===== src/rtl/rx_command_sequencer_pkg.sv =====
// Shared constants for the UART command sequencer: opcodes, FSM state encoding
// and the brightness power-up value.
package rx_command_sequencer_pkg;

  localparam logic [7:0] OPC_ROW_LOAD = 8'h4C;
  localparam logic [7:0] OPC_BRIGHT   = 8'h62;
  localparam logic [7:0] OPC_SWAP     = 8'h52;

  localparam logic [7:0] BRIGHT_RST   = 8'hFF;

  // Encoding is exposed on state_dbg, so the values are fixed.
  typedef enum logic [1:0] {
    ST_IDLE       = 2'd0,
    ST_ROW_ADDR   = 2'd1,
    ST_ROW_DATA   = 2'd2,
    ST_BRIGHT_VAL = 2'd3
  } state_e;

endpackage


===== src/rtl/rx_command_timeout.sv =====
// Idle-tick counter for an open command: counts while enabled, clears on a
// received byte, and pulses expire when the count reaches TICKS-1.
module rx_command_timeout #(
  parameter int               WIDTH = 22,
  parameter logic [WIDTH-1:0] TICKS = WIDTH'(2272727)
) (
  input  logic clk_in,
  input  logic reset,
  input  logic en,
  input  logic clr,
  output logic expire
);

  localparam logic [WIDTH-1:0] ONE  = WIDTH'(1);
  localparam logic [WIDTH-1:0] LAST = TICKS - ONE;

  logic [WIDTH-1:0] count_q, count_d;

  // A byte in the expiry cycle wins: clr suppresses expire.
  always_comb begin
    count_d = count_q;
    expire  = 1'b0;
    if (clr || !en) begin
      count_d = '0;
    end else if (count_q == LAST) begin
      expire  = 1'b1;
      count_d = '0;
    end else begin
      count_d = count_q + ONE;
    end
  end

  always_ff @(posedge clk_in or negedge reset) begin
    if (!reset) begin
      count_q <= '0;
    end else begin
      count_q <= count_d;
    end
  end

endmodule


===== src/rtl/rx_command_sequencer.sv =====
// Parses the UART byte stream into framebuffer row writes, brightness updates
// and frame-swap requests. Optional inter-byte timeout: RX_COMMAND_SEQUENCER_TIMEOUT_EN.
module rx_command_sequencer
  import rx_command_sequencer_pkg::*;
#(
  parameter int                       ROW_ADDR_WIDTH = 4,
  parameter int                       BYTES_PER_ROW  = 128,
  parameter int                       COL_ADDR_WIDTH = 7,
  parameter int                       TIMEOUT_WIDTH  = 22,
  parameter logic [TIMEOUT_WIDTH-1:0] TIMEOUT_TICKS  = 22'd2272727
) (
  input  logic                                     clk_in,
  input  logic                                     reset,
  input  logic [7:0]                               rx_data,
  input  logic                                     rx_data_valid,
  output logic                                     wr_en,
  output logic [ROW_ADDR_WIDTH+COL_ADDR_WIDTH-1:0] wr_addr,
  output logic [7:0]                               wr_data,
  output logic [7:0]                               brightness,
  output logic                                     frame_swap,
  output logic                                     row_done,
  output logic                                     cmd_error,
  output logic                                     busy,
  output logic [1:0]                               state_dbg
);

  localparam int AW = ROW_ADDR_WIDTH + COL_ADDR_WIDTH;
  localparam logic [COL_ADDR_WIDTH-1:0] COL_LAST = COL_ADDR_WIDTH'(BYTES_PER_ROW - 1);
  localparam logic [COL_ADDR_WIDTH-1:0] COL_ONE  = COL_ADDR_WIDTH'(1);

  state_e                    state_q, state_d;
  logic [ROW_ADDR_WIDTH-1:0] row_q, row_d;
  logic [COL_ADDR_WIDTH-1:0] col_q, col_d;
  logic                      wr_en_q, wr_en_d;
  logic [AW-1:0]             wr_addr_q, wr_addr_d;
  logic [7:0]                wr_data_q, wr_data_d;
  logic [7:0]                bright_q, bright_d;
  logic                      swap_q, swap_d;
  logic                      row_done_q, row_done_d;
  logic                      err_q, err_d;
  logic                      timeout_expire;

`ifdef RX_COMMAND_SEQUENCER_TIMEOUT_EN
  rx_command_timeout #(
    .WIDTH (TIMEOUT_WIDTH),
    .TICKS (TIMEOUT_TICKS)
  ) u_timeout (
    .clk_in (clk_in),
    .reset  (reset),
    .en     (state_q != ST_IDLE),
    .clr    (rx_data_valid),
    .expire (timeout_expire)
  );
`else
  logic [TIMEOUT_WIDTH-1:0] timeout_unused;
  assign timeout_unused = TIMEOUT_TICKS;
  assign timeout_expire = 1'b0;
`endif

  always_comb begin
    state_d    = state_q;
    row_d      = row_q;
    col_d      = col_q;
    wr_en_d    = 1'b0;
    wr_addr_d  = wr_addr_q;
    wr_data_d  = wr_data_q;
    bright_d   = bright_q;
    swap_d     = 1'b0;
    row_done_d = 1'b0;
    err_d      = 1'b0;

    case (state_q)
      ST_IDLE: begin
        if (rx_data_valid) begin
          case (rx_data)
            OPC_ROW_LOAD: state_d = ST_ROW_ADDR;
            OPC_BRIGHT:   state_d = ST_BRIGHT_VAL;
            OPC_SWAP:     swap_d  = 1'b1;
            default:      err_d   = 1'b1;
          endcase
        end
      end
      ST_ROW_ADDR: begin
        if (rx_data_valid) begin
          row_d   = rx_data[ROW_ADDR_WIDTH-1:0];
          col_d   = '0;
          state_d = ST_ROW_DATA;
        end
      end
      ST_ROW_DATA: begin
        if (rx_data_valid) begin
          wr_en_d   = 1'b1;
          wr_addr_d = {row_q, col_q};
          wr_data_d = rx_data;
          // Leaving the row on the last column, so the increment never wraps in use.
          col_d     = col_q + COL_ONE;
          if (col_q == COL_LAST) begin
            row_done_d = 1'b1;
            state_d    = ST_IDLE;
          end
        end
      end
      ST_BRIGHT_VAL: begin
        if (rx_data_valid) begin
          bright_d = rx_data;
          state_d  = ST_IDLE;
        end
      end
      default: state_d = ST_IDLE;
    endcase

    // Expiry only fires in byte-free cycles, so no write is pending here.
    if (timeout_expire) begin
      state_d = ST_IDLE;
      err_d   = 1'b1;
    end
  end

  always_ff @(posedge clk_in or negedge reset) begin
    if (!reset) begin
      state_q    <= ST_IDLE;
      row_q      <= '0;
      col_q      <= '0;
      wr_en_q    <= 1'b0;
      wr_addr_q  <= '0;
      wr_data_q  <= '0;
      bright_q   <= BRIGHT_RST;
      swap_q     <= 1'b0;
      row_done_q <= 1'b0;
      err_q      <= 1'b0;
    end else begin
      state_q    <= state_d;
      row_q      <= row_d;
      col_q      <= col_d;
      wr_en_q    <= wr_en_d;
      wr_addr_q  <= wr_addr_d;
      wr_data_q  <= wr_data_d;
      bright_q   <= bright_d;
      swap_q     <= swap_d;
      row_done_q <= row_done_d;
      err_q      <= err_d;
    end
  end

  assign wr_en      = wr_en_q;
  assign wr_addr    = wr_addr_q;
  assign wr_data    = wr_data_q;
  assign brightness = bright_q;
  assign frame_swap = swap_q;
  assign row_done   = row_done_q;
  assign cmd_error  = err_q;
  assign busy       = (state_q != ST_IDLE);
  assign state_dbg  = state_q;

endmodule


===== config.mk =====
export PLATFORM = ihp-sg13g2
export DESIGN_NAME = rx_command_sequencer
export DESIGN_NICKNAME = d
export VERILOG_FILES = /design/src/rtl/rx_command_sequencer_pkg.sv /design/src/rtl/rx_command_timeout.sv /design/src/rtl/rx_command_sequencer.sv
export SDC_FILE = /design/constraint.sdc
export NUM_CORES = 1
export LEC_CHECK = 0
export ABC_AREA = 1
export BUFFER_PORTS_ARGS = -buffer_cell sg13g2_buf_2
export CELL_PAD_IN_SITES_DETAIL_PLACEMENT = 1
export CELL_PAD_IN_SITES_GLOBAL_PLACEMENT = 1
export CORE_MARGIN = 20
export CORE_UTILIZATION = 43
export CTS_BUF_LIST = sg13g2_buf_16
export DETAILED_ROUTE_END_ITERATION = 10
export PLACE_DENSITY_LB_ADDON = 0.12
export SLEW_MARGIN = 20
export SYNTH_ARGS = -nofsm -noshare
export SYNTH_HDL_FRONTEND = slang
export SYNTH_SLANG_ARGS = --single-unit

===== constraint.sdc =====
create_clock -name clk_in -period 0.9 [get_ports clk_in]
set_input_delay 0.09 -clock clk_in [delete_from_list [all_inputs] [get_ports clk_in]]
set_output_delay 0.09 -clock clk_in [all_outputs]
set_load 0.02 [all_outputs]

==> impl_metrics.toml, run 1 <==
[status]
status = "complete, no violations"

[floorplan]
core_um2 = 7804
ioPinCount = 45
initial_core_util_pct = 44.66
rows = 23
die_area_um2 = 16910
n_tap_cell = 0
die_w_um = 130.0
chipHeight_um = 130.0

[detailed_routing]
drtAntennaViolNets = 0
viasPerCell = 5.306
post-route-drc-count = 0
num_vias = 1560
wl_metal3_um = 2971
drt_wl_total_um = 7001
dr.pass1.iters = 4
wl_metal4_um = 0
wire_per_inst_um = 23.81
drt_iter0_markers = 48
wl_metal2_um = 4030

[hold_path]
hold_start = "rx_data[2]"
hold_path_class = "in2reg"

[timing]
rsz0062_at_grt = "yes"
timing.final.ws_setup_ps = 28.23
drv_slew = 0
tightest_slew_ps = 133.4
setup_viol = 0
fin_crit_ps = 871.8
fin_crit_sh_pct = 96.86
drv_fanout = 0
maxSlewHeadroom_pct = 94.68
max_clock_freq_ghz = 1.147
finClkSkew_ps = 1.885
hold_violations = 0

[cells_and_area]
nFillCells = 523
syn_to_final_growth_pct = 34.04
drive_gt1_share_pct = 30.95
stdcell_count = 294
n_antenna_cell = 0
fin_nets = 303

[setup_path]
slowest_delay_ps = 200
crit_top_cell = "buf_2"
cp_slowest_cell = "dfrbpq_1"
cp.required_ps = 810
path_max_fanout = 5
path_class = "reg2out"
cp_num_buf_inv = 4
critPathTopFamily = "buffers and inverters"
worst_setup_path_end_kind = "output port"
r2r_slack_ps = 30
crit_chain = "buf_2 > nor2_2 > buf_1 > inv_1 > buf_2"
r2r-start = "state_dbg[0]"
worstPathArrival_ps = 780
startpoint_type = "flop"
cp-startpoint = "state_dbg[0]"

[yosys]
synthCells = 204
ys_types = 21
syn_area_um2 = 3485
synth-seq-cells = 44
yosys_warnings = 1
ys_seq_area_share_pct = 61.84
synth_nets = 215
syn_avg_cell_area_um2 = 17.09

[place]
dp_hpwl_um = 5287
place.gp.congestion = 0.5151
pre_cts_slack_ps = 20.60
port_buffers = 44
dp.cells = 270

[job]
maxCapViolCount = 0

[clock_network]
clock_path_buffers = 2
cts_tree = "built"
clk_pin_slew_ps = 20
clockRootBuffer = "buf_16"
cts-buffers-inserted = 9
clk_latency_ps = 160
cts_htree_levels = 3
cts.sinks = 44

[global_route]
grtUsageTotal_pct = 5.852
grt_pass1_wl_um = 10980
antenna_found_initial = 0
grt_remaining_overflow = 0
first_global_vias = 1689
grt_max_degree = 9

[power]
irDropWorstVdd_mv = 10.89
p_per_area_nw_per_um2 = 1761
power.leakage_nw = 197.2
[flip-flops by register name, summed over array words and instances (netlist names), 2 cells and up]
signal and flops:
brightness 8, state_dbg 2, col_q 7, wr_data 8, wr_addr 11, row_q 4
[worst paths after layout]
kind	to	depth (start not counted)
max	busy	5
min	brightness[2]	2
max reg2reg	col_q[5]	7
min reg2reg	brightness[3]	2
max in group asynchronous	wr_addr[7]	3
min in group asynchronous	col_q[4]	1
[layout by cell type (no fill, tap or decap)]
cell / count
a21o_1: 1
a21oi_1: 5
a22oi_1: 1
buf_1: 25
buf_16: 9
buf_2: 51
buf_4: 3
buf_8: 5
dfrbpq_1: 43
dfrbpq_2: 1
inv_1: 34
inv_2: 2
inv_4: 1
mux2_1: 4
nand2_1: 38
nand2_2: 7
nand2b_1: 1
nand3_1: 7
nor2_1: 13
nor2_2: 8
nor2b_2: 1
nor3_1: 4
nor3_2: 3
o21ai_1: 27
[cells in the mapped netlist, drive strengths merged]
| library cell | number | area [um2] |
|---|---|---|
| nor2b | 1 | 9.072 |
| a21o | 1 | 12.70 |
| a21oi | 5 | 45.36 |
| inv | 33 | 188.7 |
| buf | 7 | 83.46 |
| nand2 | 45 | 341.1 |
| nor3 | 7 | 78.02 |
| nor2 | 21 | 170.6 |
| nand3 | 7 | 63.50 |
| o21ai | 27 | 244.9 |
| dfrbpq | 44 | 2156 |
| a22oi | 1 | 10.85 |
| mux2 | 4 | 72.58 |
| nand2b | 1 | 9.072 |
[where the power goes]
| part | switching (W) | internal (W) |
|---|---|---|
| registers | 0.000261 | 0.00375 |
| logic | 0.00125 | 0.000911 |
| clock network | 0.000597 | 0.00146 |
[what timing repair did]
action / in CTS / in global routing
gates resized for setup: 0 / 15
hold buffers: 0 / 0
setup buffers: 1 / 10
pin swaps: 1 / 3
setup endpoints to repair: 4 / 26
[per-layer routing]
| metal | up-vias | global-route usage, % | share of wire, % |
|---|---|---|---|
| Metal1 | 857 | - | - |
| Metal2 | 703 | 15.25 | 58 |
| Metal3 | 0 | 8.985 | 42 |
| Metal4 | 0 | 0 | 0 |
| Metal5 | - | 0 | 0 |
[per-stage QoR]
stage / hold slack (ps) / area, um2 / total power (W) / utilization [%] / setup TNS [ps]
6_report: 86.01 / 4672 / 0.008229 / 59.87 / 0
5_1_grt: 82.53 / 4672 / 0.008649 / 59.87 / -355.1
4_1_cts: 70.89 / 4543 / 0.008149 / 58.22 / 0
2_1_floorplan: 171.5 / 3485 / 0.005182 / - / 0
3_3_place_gp: 251.8 / 4099 / 0.005982 / 52.52 / 0
3_5_place_dp: 251.1 / 4099 / 0.006035 / 52.52 / 0
[cell type report]
cell class	count	area, um2	share of cell area, %
Clock inverter	4	21.77	0.4660
Inverter	33	188.7	4.039
Clock buffer	9	408.2	8.738
Multi-Input combinational cell	120	1090	23.34
Timing Repair Buffer	84	805.6	17.24
Sequential cell	44	2157	46.17
[logic make-up (layout without fill, tap and decap cells)]
logic type,count (synthesis),count (layout),share of synthesized area (%)
compound gates,34,34,9.005
buf+inv,40,130,7.809
flops,44,44,61.84
mux,4,4,2.082
simple gates,82,82,19.26
Note: power is estimated with default switching activity, not from simulation.
==> run 2, diff against run 1 <==
--- a/config.mk
+++ b/config.mk
@@ -5,12 +5,12 @@
 export SDC_FILE = /design/constraint.sdc
 export NUM_CORES = 1
 export LEC_CHECK = 0
-export ABC_AREA = 1
+export ABC_AREA = 0
 export BUFFER_PORTS_ARGS = -buffer_cell sg13g2_buf_2
 export CELL_PAD_IN_SITES_DETAIL_PLACEMENT = 1
 export CELL_PAD_IN_SITES_GLOBAL_PLACEMENT = 1
 export CORE_MARGIN = 20
-export CORE_UTILIZATION = 43
+export CORE_UTILIZATION = 44
 export CTS_BUF_LIST = sg13g2_buf_16
 export DETAILED_ROUTE_END_ITERATION = 10
 export PLACE_DENSITY_LB_ADDON = 0.12
==> impl_metrics.toml, run 2 <==
[status]
status = "complete, no violations"

[yosys]
yosys-top-cells-count = "44 x dfrbpq_1, 20 x mux2_1, 16 x o21ai_1, 15 x nand2_1, 14 x inv_1"
syn_area_um2 = 3411
synth-seq-cells = 44
ys_seq_area_share_pct = 63.19
synth_nets = 173
yosysTopAreaCellShare_pct = 63.19
synthCells = 162
yosys-top-cells-area = "dfrbpq_1 63%, mux2_1 11%, o21ai_1 4.3%"
synth_top_area_cell = "dfrbpq_1"
synth_most_common_cell = "dfrbpq_1"
syn_avg_cell_area_um2 = 21.06
dominantRegCellSynth = "dfrbpq_1"
ys_types = 28
yosys_warnings = 1

[detailed_routing]
drt_iter0_markers = 50
dr.pass1.iters = 3
wire_per_inst_um = 25.94
viasPerCell = 5.616
wl_metal4_um = 33
drtAntennaViolNets = 0
drt_wl_total_um = 6355
wl_metal2_um = 3501
num_vias = 1376
wl_metal3_um = 2820
post-route-drc-count = 0

[timing]
tns_ps = 0
finClkSkew_ps = 2.098
max_clock_freq_ghz = 1.124
drv_slew = 0
drv_fanout = 0
timing.final.ws_setup_ps = 10.35
rsz0062_at_grt = "yes"
maxSlewHeadroom_pct = 93.28
hold_violations = 0
tightest_slew_ps = 168.4
fin_crit_sh_pct = 98.85
setup_viol = 0
fin_crit_ps = 889.6

[place]
dp_hpwl_um = 4822
place.gp.congestion = 0.4937
place_area_um2 = 3979
pre_cts_slack_ps = -8.629
port_buffers = 44

[global_route]
grtUsageTotal_pct = 5.534
first_global_vias = 1513
grt_pass1_wl_um = 9626
grt_remaining_overflow = 0
grt_max_degree = 9
antenna_found_initial = 0

[floorplan]
ioPinCount = 45
chipHeight_um = 128.0
n_tap_cell = 0
die_w_um = 128.0
core_um2 = 7305
initial_core_util_pct = 46.70
rows = 22
die_area_um2 = 16400

[setup_path]
path_max_fanout = 8
slowest_delay_ps = 180
worst_setup_path_end_kind = "flop"
worstPathArrival_ps = 930
startpoint_type = "flop"
crit_chain = "buf_1 > nor2b_2 > buf_2 > nand2_2 > mux2_1"
cp_slowest_cell = "dfrbpq_2"
cp.required_ps = 940
r2r_slack_ps = 10
path_class = "reg2reg"

[clock_network]
clockRootBuffer = "buf_16"
cts_tree = "built"
cts_htree_levels = 3
ctsHoldBuffers = 0
clk_pin_slew_ps = 20
cts-buffers-inserted = 9
clk_latency_ps = 160
cts.sinks = 44
clock_path_buffers = 2

[cells_and_area]
n_antenna_cell = 0
drive_gt1_share_pct = 28.98
fin_util_pct = 61.30
layout_commonest_cell = "buf_2"
syn_to_final_growth_pct = 31.28
final_area_um2 = 4478
largest_register_ffs = 11
fin_nets = 251
most-common-layout-cells = "51 x buf_2, 43 x dfrbpq_1, 21 x inv_1, 20 x mux2_1, 17 x buf_1"

[power]
p_per_area_nw_per_um2 = 1265
irDropWorstVdd_mv = 6.662
power.leakage_nw = 184.2
power.total_w = 0.005666

[job]
maxCapViolCount = 0

[hold_path]
hold_path_class = "in2reg"
-- run 2: final cells by class --
cell class / count / area [um2]
timing repair buffer: 73 / 685.8
sequential: 44 / 2157
inverter: 14 / 76.20
clock inverter: 7 / 38.10
multi-input combinational: 98 / 1112
clock buffer: 9 / 408.2
fill: 450 / 2827
-- run 2: kinds of logic after synthesis --
group | after synthesis | synth area share (%)
AOI/OAI and AO/OA | 21 | 5.956
and+or+nand+nor | 54 | 14.63
xor gates and xnor gates | 3 | 1.277
muxes | 20 | 10.64
buffers and inverters | 20 | 4.309
DFF | 44 | 63.19
-- run 2: final timing paths --
kind	cells after the start	start	to
max	5	state_dbg[1]	row_q[0]
min reg2reg	2	brightness[2]	brightness[2]
min	2	rx_data[6]	brightness[6]
max in group asynchronous	3	reset	brightness[4]
max reg2reg	5	state_dbg[1]	row_q[0]
min in group asynchronous	1	reset	wr_addr[3]
-- run 2: where the power goes --
part	internal, W	switching, W
combinational	0.000247	0.000291
clock	0.00147	0.000613
sequential	0.00294	0.0000964
-- run 2: worst max-delay path, delay by kind of cell (launching register included) --
| kind | cells | cell delay, ps |
|---|---|---|
| AND/OR/NAND/NOR | 2 | 230 |
| buffers and inverters | 2 | 200 |
| flip-flops | 1 | 180 |
| multiplexers | 1 | 170 |
-- run 2: stage by stage --
stage / instances / hold slack, ps
floorplan: 162 / 150.5
global placement: 226 / 261.4
detailed placement: 226 / 266.5
CTS: 242 / 86.88
global route: 245 / 99.67
finish: 245 / 96.81
-- run 2: what timing repair did --
item,CTS,global route
resized for setup,2,6
setup endpoints to repair,5,12
setup buffers,0,3
pin swaps,0,2
-- run 2: per-layer routing --
metal,track usage (%),share of wire [%],vias up
Metal5,0,0,-
Metal4,0,0.52,0
Metal3,9.141,44,7
Metal2,13.50,55,626
Metal1,-,-,743
==> run 3, diff against run 2 <==
--- a/config.mk
+++ b/config.mk
@@ -14,6 +14,7 @@
 export CTS_BUF_LIST = sg13g2_buf_16
 export DETAILED_ROUTE_END_ITERATION = 10
 export PLACE_DENSITY_LB_ADDON = 0.12
+export RECOVER_POWER = 25
 export SLEW_MARGIN = 20
 export SYNTH_ARGS = -nofsm -noshare
 export SYNTH_HDL_FRONTEND = slang
==> impl_metrics.toml, run 3 (synthesis results as in run 2) <==
[power]
p_per_area_nw_per_um2 = 1275
irDropWorstVdd_mv = 6.661
power.total_w = 0.005658
power.leakage_nw = 185.1

[detailed_routing]
drt_iter0_markers = 52
drt_wl_total_um = 6359
drtAntennaViolNets = 0
wire_per_inst_um = 25.96
num_vias = 1378
post-route-drc-count = 0
dr.pass1.iters = 3
viasPerCell = 5.624

[cells_and_area]
largest_register_ffs = 11
nFillCells = 455
most-common-layout-cells = "50 x buf_2, 43 x dfrbpq_1, 21 x inv_1, 21 x buf_1, 20 x mux2_1"
syn_to_final_growth_pct = 30.05
fin_nets = 251
n_antenna_cell = 0
layout_commonest_cell = "buf_2"
drive_gt1_share_pct = 27.35

[setup_path]
path_class = "reg2reg"
crit_chain = "buf_1 > nor2b_2 > buf_2 > nand2_2 > mux2_1"
worst_setup_path_end_kind = "flop"
r2r-start = "state_dbg[1]"
r2r_slack_ps = 10
cp-endpoint = "row_q[0]"
critPathTopFamily = "simple AND/OR/NAND/NOR gates"
rr_endpoint = "row_q[0]"
path_max_fanout = 8
r2r_cells = 5
crit_cells = 5
cp_slowest_cell = "dfrbpq_2"
slowest_delay_ps = 180
worstPathArrival_ps = 930
startpoint_type = "flop"
cp.required_ps = 940
cp_num_buf_inv = 2
cp-startpoint = "state_dbg[1]"

[clock_network]
clockRootBuffer = "buf_16"
cts-buffers-inserted = 9
cts.sinks = 44
cts_tree = "built"
clk_pin_slew_ps = 20
ctsHoldBuffers = 0
clock_path_buffers = 2
cts_htree_levels = 3
clk_latency_ps = 160

[timing]
hold_violations = 0
fin_crit_ps = 889.6
drv_fanout = 0
fin_crit_sh_pct = 98.85
maxSlewHeadroom_pct = 91.57
finClkSkew_ps = 2.122
tightest_slew_ps = 211.4
tns_ps = 0
rsz0062_at_grt = "yes"
timing.final.ws_setup_ps = 10.38
drv_slew = 0
setup_viol = 0
max_clock_freq_ghz = 1.124

[job]
maxCapViolCount = 0

[place]
port_buffers = 44
place.gp.congestion = 0.4937
pre_cts_slack_ps = -8.629
dp_hpwl_um = 4822

[floorplan]
n_tap_cell = 0
die_area_um2 = 16400
initial_core_util_pct = 46.70
core_um2 = 7305
ioPinCount = 45
chipHeight_um = 128.0
die_w_um = 128.0
rows = 22

[global_route]
grt_max_degree = 9
grt_pass1_wl_um = 9626
grtUsageTotal_pct = 5.534
grt_remaining_overflow = 0
antenna_found_initial = 0
first_global_vias = 1513

[hold_path]
hold_path_class = "in2reg"

[status]
status = "complete, no violations"
==> run 3: changes by cell type in the layout (fill, tap and decap cells not counted) <==
cell,before,now
buf_1,17,21
buf_4,2,1
buf_8,3,1
buf_2,51,50
==> run 3: cell type report <==
cell class	instances	area (um2)	area share [%]
Inverter	14	76.20	1.718
Sequential cell	44	2157	48.63
Clock buffer	9	408.2	9.202
Clock inverter	7	38.10	0.8589
Multi-Input combinational cell	98	1112	25.07
Timing Repair Buffer	73	644.1	14.52
==> run 3: repair_timing <==
action                                  4_1_cts  5_1_grt
setup buffers                                 0        3
pin swaps                                     0        2
resized for setup                             2        6
endpoints found under the setup margin        5       12
==> run 3: worst reg2reg max path: stages, from the launching register on <==
cell	delay, ps
dfrbpq_2	180
buf_1	90
nor2b_2	80
buf_2	110
nand2_2	150
mux2_1	170
==> run 3: how the worst min path moves through the flow <==
stage,from,endpoint,slack [ps],depth (start not counted)
final,rx_data[6],brightness[6],100,2
after global routing,rx_data[6],brightness[6],100,2
after CTS,rx_data[6],brightness[6],90,2
after detailed placement,rx_data[6],brightness[6],270,2
after global placement,rx_data[6],brightness[6],260,2
after floorplan,rx_data[7],frame_swap,150,1
==> run 3: power by group <==
part	switching, W	internal, W	total, W
combinational	0.000291	0.000238	0.000529
sequential	0.0000965	0.00294	0.00304
clock	0.000615	0.00147	0.00209
total	0.00100	0.00466	0.00566
==> run 3: through the flow <==
| stage | cells | utilization (%) | hold WS, ps | cell area, um2 |
|---|---|---|---|---|
| floorplan | 162 | - | 150.5 | 3413 |
| global route | 245 | 60.73 | 99.67 | 4436 |
| CTS | 242 | 60.63 | 86.88 | 4429 |
| global placement | 226 | 54.47 | 261.4 | 3979 |
| finish | 245 | 60.73 | 96.82 | 4436 |
| detailed placement | 226 | 54.47 | 266.5 | 3979 |
==> run 3: metal layers <==
| metal | vias up | GRT usage [%] | wire length [um] |
|---|---|---|---|
| Metal1 | 742 | - | - |
| Metal2 | 629 | 13.50 | 3504 |
| Metal3 | 7 | 9.141 | 2821 |
| Metal4 | 0 | 0 | 33 |
| Metal5 | - | 0 | 0 |
